$ cat src/rtl/serial_to_parallel_hs_pkg.sv
// Shared helpers for the serial-to-parallel deserializer: slot placement,
// counter width and parameter legality.
package s2p_pkg;

  // Base bit of beat slot k inside the output word.
  function automatic int s2p_slot_lsb(input int k, input int in_w, input int out_w,
                                      input bit msb_first);
    return msb_first ? out_w - (k + 1) * in_w : k * in_w;
  endfunction

  function automatic int s2p_cnt_w(input int nbeats);
    return $clog2(nbeats + 1);
  endfunction

  function automatic bit s2p_params_ok(input int in_w, input int out_w);
    return (in_w >= 1) && (out_w % in_w == 0) && (out_w / in_w >= 2);
  endfunction

endpackage

$ cat src/rtl/serial_to_parallel_hs_if.sv
// Beat-in / word-out handshake bundle. slave = deserializer, master = its environment.
interface serial_to_parallel_hs_if
  import s2p_pkg::*;
#(
  parameter int IN_WIDTH  = 1,
  parameter int OUT_WIDTH = 8
);
  localparam int CNT_W = s2p_cnt_w(OUT_WIDTH / IN_WIDTH);

  logic [IN_WIDTH-1:0]  in_data;
  logic                 in_valid;
  logic                 in_last;
  logic                 in_ready;
  logic [OUT_WIDTH-1:0] out_data;
  logic [CNT_W-1:0]     out_count;
  logic                 out_last;
  logic                 out_valid;
  logic                 out_ready;

  modport slave (
    input  in_data, in_valid, in_last, out_ready,
    output in_ready, out_data, out_count, out_last, out_valid
  );

  modport master (
    output in_data, in_valid, in_last, out_ready,
    input  in_ready, out_data, out_count, out_last, out_valid
  );
endinterface

$ cat src/rtl/serial_to_parallel_hs_word_reg.sv
// Single-entry output holding register; slot_free tells the packer a closing
// beat may be taken this cycle.
module s2p_word_reg #(
  parameter int DATA_W = 8,
  parameter int CNT_W  = 3
) (
  input  logic              clk,
  input  logic              rst,
  input  logic              load_i,
  input  logic [DATA_W-1:0] data_i,
  input  logic [CNT_W-1:0]  count_i,
  input  logic              last_i,
  input  logic              ready_i,
  output logic              valid_o,
  output logic [DATA_W-1:0] data_o,
  output logic [CNT_W-1:0]  count_o,
  output logic              last_o,
  output logic              slot_free_o
);
  logic              valid_q;
  logic [DATA_W-1:0] data_q;
  logic [CNT_W-1:0]  count_q;
  logic              last_q;

  assign slot_free_o = !valid_q | ready_i;

  // Load wins over the drain so back-to-back words keep valid high.
  always_ff @(posedge clk or posedge rst) begin
    if (rst) begin
      valid_q <= 1'b0;
      data_q  <= '0;
      count_q <= '0;
      last_q  <= 1'b0;
    end else if (load_i) begin
      valid_q <= 1'b1;
      data_q  <= data_i;
      count_q <= count_i;
      last_q  <= last_i;
    end else if (ready_i) begin
      valid_q <= 1'b0;
    end
  end

  assign valid_o = valid_q;
  assign data_o  = data_q;
  assign count_o = count_q;
  assign last_o  = last_q;
endmodule

$ cat src/rtl/serial_to_parallel_hs.sv
// Packs IN_WIDTH-bit beats into OUT_WIDTH-bit words, closing a word when it
// fills or early on in_last; the held word sits in s2p_word_reg.
module serial_to_parallel_hs
  import s2p_pkg::*;
#(
  parameter int IN_WIDTH  = 1,
  parameter int OUT_WIDTH = 8,
  parameter bit MSB_FIRST = 1'b0
) (
  input  logic                    clk,
  input  logic                    rst,
  serial_to_parallel_hs_if.slave  bus
);
  localparam int NBEATS = OUT_WIDTH / IN_WIDTH;
  localparam int CNT_W  = s2p_cnt_w(NBEATS);

  if (!s2p_params_ok(IN_WIDTH, OUT_WIDTH)) begin : g_bad_params
    $fatal(1, "serial_to_parallel_hs: OUT_WIDTH must be a multiple >= 2 of IN_WIDTH");
  end

  logic [OUT_WIDTH-1:0] acc_q, acc_d, beat_w, merged;
  logic [CNT_W-1:0]     cnt_q, cnt_d;
  logic                 slot_free, last_slot, closing, accept, load;

  assign last_slot    = (cnt_q == CNT_W'(NBEATS - 1));
  assign closing      = last_slot | bus.in_last;
  // Only a closing beat needs room downstream; others always accumulate.
  assign bus.in_ready = slot_free | !closing;
  assign accept       = bus.in_valid & bus.in_ready;
  assign load         = accept & closing;

  for (genvar k = 0; k < NBEATS; k++) begin : g_slot
    localparam int LSB = s2p_slot_lsb(k, IN_WIDTH, OUT_WIDTH, MSB_FIRST);
    assign beat_w[LSB +: IN_WIDTH] = (cnt_q == CNT_W'(k)) ? bus.in_data : '0;
  end

  // acc only ever holds filled slots, so unfilled ones are already zero.
  assign merged = acc_q | beat_w;

  always_comb begin
    acc_d = acc_q;
    cnt_d = cnt_q;
    if (accept) begin
      if (closing) begin
        acc_d = '0;
        cnt_d = '0;
      end else begin
        acc_d = merged;
        cnt_d = cnt_q + CNT_W'(1);
      end
    end
  end

  always_ff @(posedge clk or posedge rst) begin
    if (rst) begin
      acc_q <= '0;
      cnt_q <= '0;
    end else begin
      acc_q <= acc_d;
      cnt_q <= cnt_d;
    end
  end

  s2p_word_reg #(.DATA_W(OUT_WIDTH), .CNT_W(CNT_W)) u_word_reg (
    .clk         (clk),
    .rst         (rst),
    .load_i      (load),
    .data_i      (merged),
    .count_i     (cnt_q + CNT_W'(1)),
    .last_i      (bus.in_last),
    .ready_i     (bus.out_ready),
    .valid_o     (bus.out_valid),
    .data_o      (bus.out_data),
    .count_o     (bus.out_count),
    .last_o      (bus.out_last),
    .slot_free_o (slot_free)
  );
endmodule
$ cat src/flat_wrapper.sv
// flat-port wrapper written by rule: the top's interface ports become plain ports
module serial_to_parallel_hs_flat import s2p_pkg::*;
#(
  parameter int IN_WIDTH  = 1,
  parameter int OUT_WIDTH = 8,
  parameter bit MSB_FIRST = 1'b0
)
  (clk, rst, bus_in_data, bus_in_valid, bus_in_last, bus_out_ready, bus_in_ready, bus_out_data, bus_out_count, bus_out_last, bus_out_valid);
  serial_to_parallel_hs_if #(.IN_WIDTH(IN_WIDTH), .OUT_WIDTH(OUT_WIDTH)) bus_i ();
  input  logic clk;
  input  logic rst;
  input wire logic [$bits(bus_i.in_data)-1:0] bus_in_data;
  input wire logic [$bits(bus_i.in_valid)-1:0] bus_in_valid;
  input wire logic [$bits(bus_i.in_last)-1:0] bus_in_last;
  input wire logic [$bits(bus_i.out_ready)-1:0] bus_out_ready;
  output wire logic [$bits(bus_i.in_ready)-1:0] bus_in_ready;
  output wire logic [$bits(bus_i.out_data)-1:0] bus_out_data;
  output wire logic [$bits(bus_i.out_count)-1:0] bus_out_count;
  output wire logic [$bits(bus_i.out_last)-1:0] bus_out_last;
  output wire logic [$bits(bus_i.out_valid)-1:0] bus_out_valid;
  assign bus_i.in_data = bus_in_data;
  assign bus_i.in_valid = bus_in_valid;
  assign bus_i.in_last = bus_in_last;
  assign bus_i.out_ready = bus_out_ready;
  assign bus_in_ready = bus_i.in_ready;
  assign bus_out_data = bus_i.out_data;
  assign bus_out_count = bus_i.out_count;
  assign bus_out_last = bus_i.out_last;
  assign bus_out_valid = bus_i.out_valid;
  serial_to_parallel_hs #(.IN_WIDTH(IN_WIDTH), .OUT_WIDTH(OUT_WIDTH), .MSB_FIRST(MSB_FIRST)) u_core (.clk(clk), .rst(rst), .bus(bus_i));
endmodule
$ cat config.mk
export PLATFORM = asap7
export DESIGN_NAME = serial_to_parallel_hs_flat
export DESIGN_NICKNAME = d
export VERILOG_FILES = /design/src/rtl/serial_to_parallel_hs_pkg.sv /design/src/rtl/serial_to_parallel_hs_if.sv /design/src/rtl/serial_to_parallel_hs_word_reg.sv /design/src/rtl/serial_to_parallel_hs.sv /design/src/flat_wrapper.sv
export SDC_FILE = /design/constraint.sdc
export NUM_CORES = 1
export LEC_CHECK = 0
export BUFFER_PORTS_ARGS = -buffer_cell BUFx2_ASAP7_75t_R
export CORE_MARGIN = 1
export CORE_UTILIZATION = 55
export CORNER = BC
export CTS_CLUSTER_SIZE = 24
export DETAILED_ROUTE_END_ITERATION = 10
export PLACE_DENSITY = 0.78
export SETUP_SLACK_MARGIN = 30.0
export SLEW_MARGIN = 20
export SYNTH_ARGS = -nofsm -noshare
export SYNTH_HDL_FRONTEND = slang
export SYNTH_SLANG_ARGS = --single-unit
$ cat constraint.sdc
# times in ps, capacitances in fF
create_clock -name clk -period 242 [get_ports clk]
set_input_delay 36.3 -clock clk [delete_from_list [all_inputs] [get_ports clk]]
set_output_delay 36.3 -clock clk [all_outputs]
set_load 10 [all_outputs]
Word level (Yosys, flattened, before mapping):

Index checks and enable logic that the tools add are counted.

* equality and inequality tests: 7
* bitwise logic cells: 6
* add/sub/neg operators: 1
* muxes and demuxes: 12
* reductions and logical operators: 4

Operator list (number)
* 4-bit by 3-bit == test with 1-bit output (second input constant): 4
* 1-bit two-way mux: 10
* 4-bit by 2-bit == test with 1-bit output (second input constant): 2
* 8-bit two-way mux: 1
* 8-bit bitwise OR: 1
* 4-bit by 1-bit adder with 4-bit output (second input constant): 1
* 4-bit by 1-bit == test with 1-bit output (second input constant): 1
* 4-bit logical NOT: 1
* 4-bit two-way mux: 1
* 1-bit bitwise OR: 3
* 1-bit bitwise AND: 2
* 1-bit logical NOT: 2
* 2-bit nonzero test: 1

* input bits: 6
* output and inout bits: 15
* register bits: 26
* word-level logic and storage cells: 36

Logic depth before layout (Yosys ltp):

Gate-level depths: netlist (run 1).

* word-level depth: 7
* depth in mapped cells: 6
* mapped depth without buffers: 4

Hierarchy:

Synthesis (run 1) repeated with hierarchy kept, for this count alone.

* cells, all modules: 143
* area, all modules: 20.266 µm²

By module, submodules not included
* serial_to_parallel_hs: sequential area each 4.549 µm², area each 11.285 µm², cells each 82, instances 1
* s2p_word_reg: sequential area each 5.307 µm², area each 8.981 µm², cells each 61, instances 1

Worst setup path after synthesis (run 1):

Ideal clock, no wire load.

* path kind: reg-to-output
* start: register u_core.cnt_q[2]
* end: output port bus_in_ready
* data required time: 205.7 ps
* path slack: 85.0 ps
* path buffers: 1
* stages on the path, launching flop included: 5
* arrival time: 120.7 ps
* cells stage by stage: DFFASRHQNx1 BUFx6f NOR3x2 AO21x1 NAND2x1

* word-level cells in the longest chain between the ends: 4

RTL lines
* from (decl): RTL line serial_to_parallel_hs.sv:22 `logic [CNT_W-1:0] cnt_q, cnt_d;`
* from (signal assigned): RTL line serial_to_parallel_hs.sv:60 `cnt_q <= cnt_d;`
* 4-bit by 3-bit == test with 1-bit output: RTL line serial_to_parallel_hs.sv:25 `assign last_slot = (cnt_q == CNT_W'(NBEATS - 1));`
* 1-bit bitwise OR: RTL line serial_to_parallel_hs.sv:26 `assign closing = last_slot | bus.in_last;`
* 1-bit logical NOT: RTL line serial_to_parallel_hs.sv:28 `assign bus.in_ready = slot_free | !closing;`
* 1-bit bitwise OR: RTL line serial_to_parallel_hs.sv:28
* to (decl): RTL line flat_wrapper.sv:16 `output wire logic [$bits(bus_i.in_ready)-1:0] bus_in_ready;`

No other way between the ends.

Worst setup path after layout (run 1):

* start: register u_core.cnt_q[1]
* end: output port bus_in_ready

The elaborated chain is that of the path after synthesis.

==> metrics, run 1 <==
status finished clean; Die H 8.16 um; Hold WC Path Type input port to register; vias 1370; Leak 10.6 nW; CP max FO 3; die span in x 8.16 um; first-pass GRT wire length 555 um; M4 GRT Util 0.0124; Cell variety after synth 29; RSZ-0062 raised after global routing false; I/O Pins 21; Area Overhead vs Synth 15.0%; Routed WL per cell 1.51 um; Die ar. 66.5 um2; mapped cell area 20.8 um2; clk buf depth 2; aggregate global routing overflow 0; vias per inst 6.12; post-route ant nets 0; Top Usage Layer GRT M2; M2 Resource Use GR 0.149; worst skew pair latency 37 ps; nets 187; pwr dens 18000 nW/um2; GP Congestion 0.510; sequential power share 0.388; critical path's slowest cell DFFASRHQNx1; crit end category primary output; clock buffer count from CTS 3; max-cap viol count 0; Site Rows 22; share of cells above drive strength 1 0.278; Root Buffer BUFx2; skew final 3.37 ps; slowest cell delay on critical path 56 ps; FF+latch count, synth 26; Final min period 203 ps; Pre-antenna DRT Iters 2; CP Data Required Time 206 ps; DP HPWL 261 um; TritonCTS clock tree done; Worst VDD drop 0.00453 V; synthesized area per cell 0.152 um2; sequential share of the synthesized area 0.473; Worst Tran Pin Value 157 ps; WHS 11.5 ps; CP Cell Sequence NOR3x2 -> AO21x1 -> NAND2x1 -> BUFx2; Switching Fraction 0.445; internal power 0.239 mW; htree depth 1; Worst setup SP type register; Core ar. 36.2 um2; total wire length 338 um; number of global-route vias before repair 1208; critical path arrival 167 ps; WP buf/inv 1; clock power share 0.193; input/output buffers 20; Hold Fails Final Rpt 0; cells after synthesis 137; Logic pwr share 0.419; Final Cycle Share 0.839; final setup fails 0; Slew HR 0.510; Iter 0 DRT Violations 65; total track usage 0.0657; GRT M3 Usage 0.127; pin count of the biggest net entering global routing 27; antenna cells 0; Clock transition at path regs 31 ps; Initial Utilization 0.575; Synth Warn # 1; DRC 0; Max Freq 4920 MHz; final-report max-slew violation count 0; Switch Pwr 0.192 mW; TNS Setup 0 ps; CTS resizes 0; CTS Sinks 26; WS Path Type register to primary output; Top Family by Delay on Critical Path flip-flops
==> stage by stage <==
step	cell area, um2	total power [mW]	std cells	utilization	worst slack, ps
after detailed placement	23.4	0.348	218	0.646	39.4
after CTS	24.0	0.433	224	0.662	38.7
after global routing	24.0	0.443	224	0.662	32.5
final	24.0	0.431	224	0.662	38.9
after global placement	23.4	0.346	218	0.646	44.0
after floorplan	21.9	0.329	162	-	85.0
==> power groups by stage <==
stage	logic (mW)	registers, mW	clock network (mW)
3_3_place_gp	0.171	0.175	0
6_report	0.181	0.167	0.0832
4_1_cts	0.181	0.167	0.0847
5_1_grt	0.186	0.169	0.0883
3_5_place_dp	0.173	0.175	0
2_1_floorplan	0.162	0.167	0
==> placed cells by master, fill, tap and decap left out, drive strengths merged, types with 2 or more instances in the layout <==
cell / count
BUF: 28
OAI21: 2
AND4: 10
AO22: 2
AND3: 5
NAND2: 9
NOR2: 7
DFFASRHQN: 26
OR4: 3
INV: 22
TIEHI: 26
AO21: 7
AOI21: 12
OR3: 5
OA21: 9
AND2: 2
==> sequential cells by signal (all words and copies together), names as in the netlist <==
signal                     count
u_core.u_word_reg.count_o      4
u_core.cnt_q                   4
u_core.u_word_reg.last_o       1
u_core.acc_q                   8
u_core.u_word_reg.valid_o      1
u_core.u_word_reg.data_o       8
==> cell type report <==
class | instances | area, um2
Fill cell | 201 | 12.3
Sequential cell | 26 | 9.86
Multi-Input combinational cell | 78 | 8.54
Timing Repair Buffer | 24 | 1.81
Tap cell | 44 | 1.28
Tie cell | 26 | 1.14
Inverter | 22 | 0.962
Clock buffer | 4 | 0.394
==> cells in the mapped netlist (all sizes together) <==
cell type | count | area (um2)
DFFASRHQN | 26 | 9.86
INV | 22 | 0.962
AOI21 | 12 | 1.40
AND4 | 10 | 1.02
BUF | 10 | 1.44
NAND2 | 9 | 0.787
OA21 | 9 | 0.919
AO21 | 7 | 0.627
NOR2 | 7 | 0.904
AND3 | 5 | 0.437
OR3 | 5 | 0.452
OR4 | 3 | 0.306
AND2 | 2 | 0.262
AO22 | 2 | 0.277
OAI21 | 2 | 0.233
AO211 | 1 | 0.233
AO32 | 1 | 0.117
NAND3 | 1 | 0.160
NOR3 | 1 | 0.292
OR2 | 1 | 0.117
TIEHI | 1 | 0.0437
==> routing by layer <==
layer | wire length, um | up-vias | share of wire
M1 | - | 513 | -
M3 | 165 | 94 | 0.49
M5 | 21 | 0 | 0.062
M4 | 25 | 21 | 0.074
M2 | 125 | 742 | 0.37
M7 | 0 | - | 0
M6 | 0 | 0 | 0
==> logic make-up after synthesis <==
| logic type | count (synthesis) | synth area share |
|---|---|---|
| flops | 26 | 0.473 |
| compound gates | 34 | 0.183 |
| other cells | 1 | 0.00210 |
| buf+inv | 32 | 0.115 |
| simple gates | 44 | 0.227 |
==> worst paths after layout <==
kind | from | to | slack (ps) | cells past startpoint
max in group asynchronous | rst | u_core.u_word_reg.valid_o | 181 | 2
worst max register to register | u_core.cnt_q[3] | u_core.u_word_reg.data_o[5] | 43 | 4
worst max-delay path | u_core.cnt_q[1] | bus_in_ready | 39 | 4
worst min-delay path | bus_in_valid | u_core.u_word_reg.valid_o | 12 | 2
worst min register to register | u_core.u_word_reg.last_o | u_core.u_word_reg.last_o | 38 | 1
min in group asynchronous | rst | u_core.u_word_reg.data_o[0] | 32 | 2
==> timing repair <==
action,in CTS,in global routing
hold buffers,0,0
endpoints found under the setup margin,1,0
setup buffers,2,0
==> worst reg2reg max path, stage delays in order (launching register included) <==
cell and delay, ps:
DFFASRHQNx1 65, AO211x2 53, NAND2x1 29, BUFx3 27
AOI21x1 12
Power figures use the tool's default switching activity.
==> inputs of run 2 (changes only) <==
- CORE_UTILIZATION: 55 -> 52
- PLACE_DENSITY: 0.78 -> 0.77
- clock period: 242 -> 185 ps (I/O delays scaled with it)
==> run 2 against run 1 <==
The run now ends with setup timing unresolved. Final cell count grew 10%. Largest cell class unchanged. Clock power grew 7.0%. Register-to-register slack lost 35 ps. Utilization grew 1.9 points. Die area grew 4.4%. First-iteration DRC count shrank 77%. Critical path depth is the same.
==> metrics, run 2 (same netlist as run 1, synthesis figures left out) <==
worst hold endpoint u_core.u_word_reg.valid_o (unchanged); Area Overhead vs Synth 27.0% (was 15.0%); share of cells above drive strength 1 0.383 (was 0.278); DRC 0 (unchanged); WHS 2.65 ps (was 11.5 ps); Final min period 188 ps; CP Cell Sequence NOR3x2 -> AO21x1 -> NAND2x1 -> BUFx6f (was NOR3x2 -> AO21x1 -> NAND2x1 -> BUFx2); TritonCTS clock tree done (unchanged); max-cap viol count 0 (unchanged); GP Congestion 0.471 (was 0.510); CP Data Required Time 157 ps (was 206 ps); Iter 0 DRT Violations 15 (was 65); DP HPWL 262 um (was 261 um); Pre-antenna DRT Iters 2 (unchanged); critical path arrival 160 ps (was 167 ps); number of global-route vias before repair 1365 (was 1208); r2r worst-path depth 6 (was 4); Routed WL per cell 1.40 um (was 1.51 um); pin count of the biggest net entering global routing 27 (unchanged); hold path cells 2 (unchanged); Top Family by Delay on Critical Path flip-flops (unchanged); sequential power share 0.367 (was 0.388); critical path's slowest cell DFFASRHQNx1 (unchanged); antenna cells 0 (unchanged); clk buf depth 2 (unchanged); WS Path Type register to primary output (unchanged); htree depth 1 (unchanged); status finished with violations (was finished clean); clock buffer count from CTS 3 (unchanged); internal power 0.325 mW (was 0.239 mW); post-layout util 0.681 (was 0.662); Switch Pwr 0.262 mW (was 0.192 mW); Non-Filler Instances 247 (was 224); RR Startpoint u_core.cnt_q[0] (was u_core.cnt_q[3]); Die H 8.33 um (was 8.16 um); input/output buffers 20 (unchanged); Worst Tran Pin Value 58.3 ps (was 157 ps); Worst VDD drop 0.00741 V (was 0.00453 V); vias 1402 (was 1370); aggregate global routing overflow 0 (unchanged); # fillers 182 (was 201); Logic pwr share 0.481 (was 0.419); hold buffer count at CTS 0 (unchanged); WP buf/inv 1 (unchanged); Core ar. 38.9 um2 (was 36.2 um2); clock power share 0.152 (was 0.193); violated checks setup timing; skew final 3.19 ps (was 3.37 ps); vias per inst 5.68 (was 6.12); slowest cell delay on critical path 54 ps (was 56 ps); most frequent cells in the layout DFFASRHQNx1, TIEHIx1, BUFx3 (was DFFASRHQNx1, TIEHIx1, BUFx2); die span in x 8.33 um (was 8.16 um); Root Buffer BUFx2 (unchanged); total wire length 347 um (was 338 um); reg-to-reg slack, setup 8 ps (was 43 ps); Clock transition at path regs 31 ps (about the same); dpl ws 19.7 ps (was 39.4 ps); Worst setup SP type register (unchanged); Switching Fraction 0.447 (was 0.445); Hold WC Path Type input port to register (unchanged); Site Rows 23 (was 22); first-pass GRT wire length 580 um (was 555 um); final setup fails 1 (was 0); Hold Fails Final Rpt 0 (unchanged); Max Freq 5320 MHz; CTS Sinks 26 (unchanged); CP max FO 2 (was 3); crit end category primary output (unchanged); Die ar. 69.4 um2 (was 66.5 um2); worst skew pair latency 37 ps (about the same); RSZ-0062 raised after global routing true (was false); placed insts 226 (was 218); Final Cycle Share 1.02; final-report max-slew violation count 0 (unchanged); Initial Utilization 0.536 (was 0.575); Leak 13.5 nW (was 10.6 nW); min-delay src bus_in_valid (unchanged); post-route ant nets 0 (unchanged); stages on the worst setup path 4 (unchanged); Slew HR 0.818 (was 0.510); Final Worst Setup Slack -3.04 ps (was 38.9 ps); pwr dens 22200 nW/um2 (was 18000 nW/um2); total track usage 0.0657 (about the same); nets 208 (was 187); I/O Pins 21 (unchanged); FF-to-FF End u_core.acc_q[3] (was u_core.u_word_reg.data_o[5])
-- run 2: changes by cell type in the layout (fill, tap and decap cells not counted) --
| cell | before | now |
|---|---|---|
| AO22x1 | 1 | 0 |
| BUFx6f | 0 | 7 |
| BUFx8 | 1 | 0 |
| INVx2 | 0 | 2 |
| BUFx3 | 4 | 21 |
| NAND2x1 | 9 | 7 |
| OR2x6 | 0 | 1 |
| INVx1 | 22 | 19 |
| NAND2x2 | 0 | 2 |
| BUFx2 | 23 | 20 |
| AO22x2 | 1 | 2 |
| INVx3 | 0 | 2 |
| OR2x4 | 1 | 0 |
-- run 2: power groups by stage --
stage / Sequential (mW) / Clock [mW] / Combinational, mW
2_1_floorplan: 0.218 / 0 / 0.212
3_3_place_gp: 0.223 / 0 / 0.237
3_5_place_dp: 0.224 / 0 / 0.238
4_1_cts: 0.219 / 0.0904 / 0.258
5_1_grt: 0.217 / 0.0958 / 0.292
6_report: 0.216 / 0.0890 / 0.283
-- run 2: metal layers --
| layer | up-vias | track usage | wire, um |
|---|---|---|---|
| M3 | 69 | 0.142 | 181 |
| M2 | 762 | 0.133 | 128 |
| M4 | 16 | 0.0175 | 22 |
| M7 | - | 0 | 0 |
| M6 | 0 | 0 | 0 |
| M5 | 0 | 0.0273 | 15 |
| M1 | 555 | - | - |
-- run 2: repair_timing --
| action | in CTS | in global routing |
|---|---|---|
| endpoints found under the setup margin | 21 | 33 |
| setup buffers | 9 | 7 |
| gates resized for setup | 14 | 6 |
| pin swaps | 5 | 6 |
| endpoints found under the hold margin | 0 | 0 |
| cloned | 1 | 0 |
-- run 2: cell type report --
| type | count | area, um2 | share of cell area |
|---|---|---|---|
| sequential | 26 | 9.86 | 0.372 |
| multi-input combinational | 78 | 8.73 | 0.330 |
| timing repair buffer | 45 | 4.10 | 0.155 |
| tap | 46 | 1.34 | 0.0507 |
| tie | 26 | 1.14 | 0.0430 |
| inverter | 22 | 1.02 | 0.0385 |
| clock buffer | 3 | 0.219 | 0.00826 |
| clock inverter | 1 | 0.0729 | 0.00275 |
-- run 2: worst reg2reg max path, stage delays in order (launching register included) --
cell,delay (ps)
DFFASRHQNx1,54
NOR3x2,17
BUFx3,17
AO211x2,27
BUFx6f,21
OR2x6,20
AOI21x1,8
-- run 2: through the flow --
| stage | power [mW] | cell area [um2] | TNS [ps] |
|---|---|---|---|
| 2_1_floorplan | 0.430 | 21.9 | 0 |
| 3_3_place_gp | 0.460 | 24.1 | 0 |
| 3_5_place_dp | 0.462 | 24.1 | 0 |
| 4_1_cts | 0.567 | 25.7 | -1.17 |
| 5_1_grt | 0.605 | 26.5 | -6.86 |
| 6_report | 0.587 | 26.5 | -3.04 |
-- run 2: worst max-delay path by stage --
stage                     from                           to  slack [ps]
6_report       u_core.cnt_q[0]                 bus_in_ready          -3
5_1_grt        u_core.cnt_q[0]                 bus_in_ready          -7
4_1_cts        u_core.cnt_q[0]                 bus_in_ready          -1
3_5_place_dp   u_core.cnt_q[2]  u_core.u_word_reg.data_o[5]          20
3_3_place_gp   u_core.cnt_q[1]  u_core.u_word_reg.data_o[6]          23
2_1_floorplan  u_core.cnt_q[0]  u_core.u_word_reg.data_o[7]          29
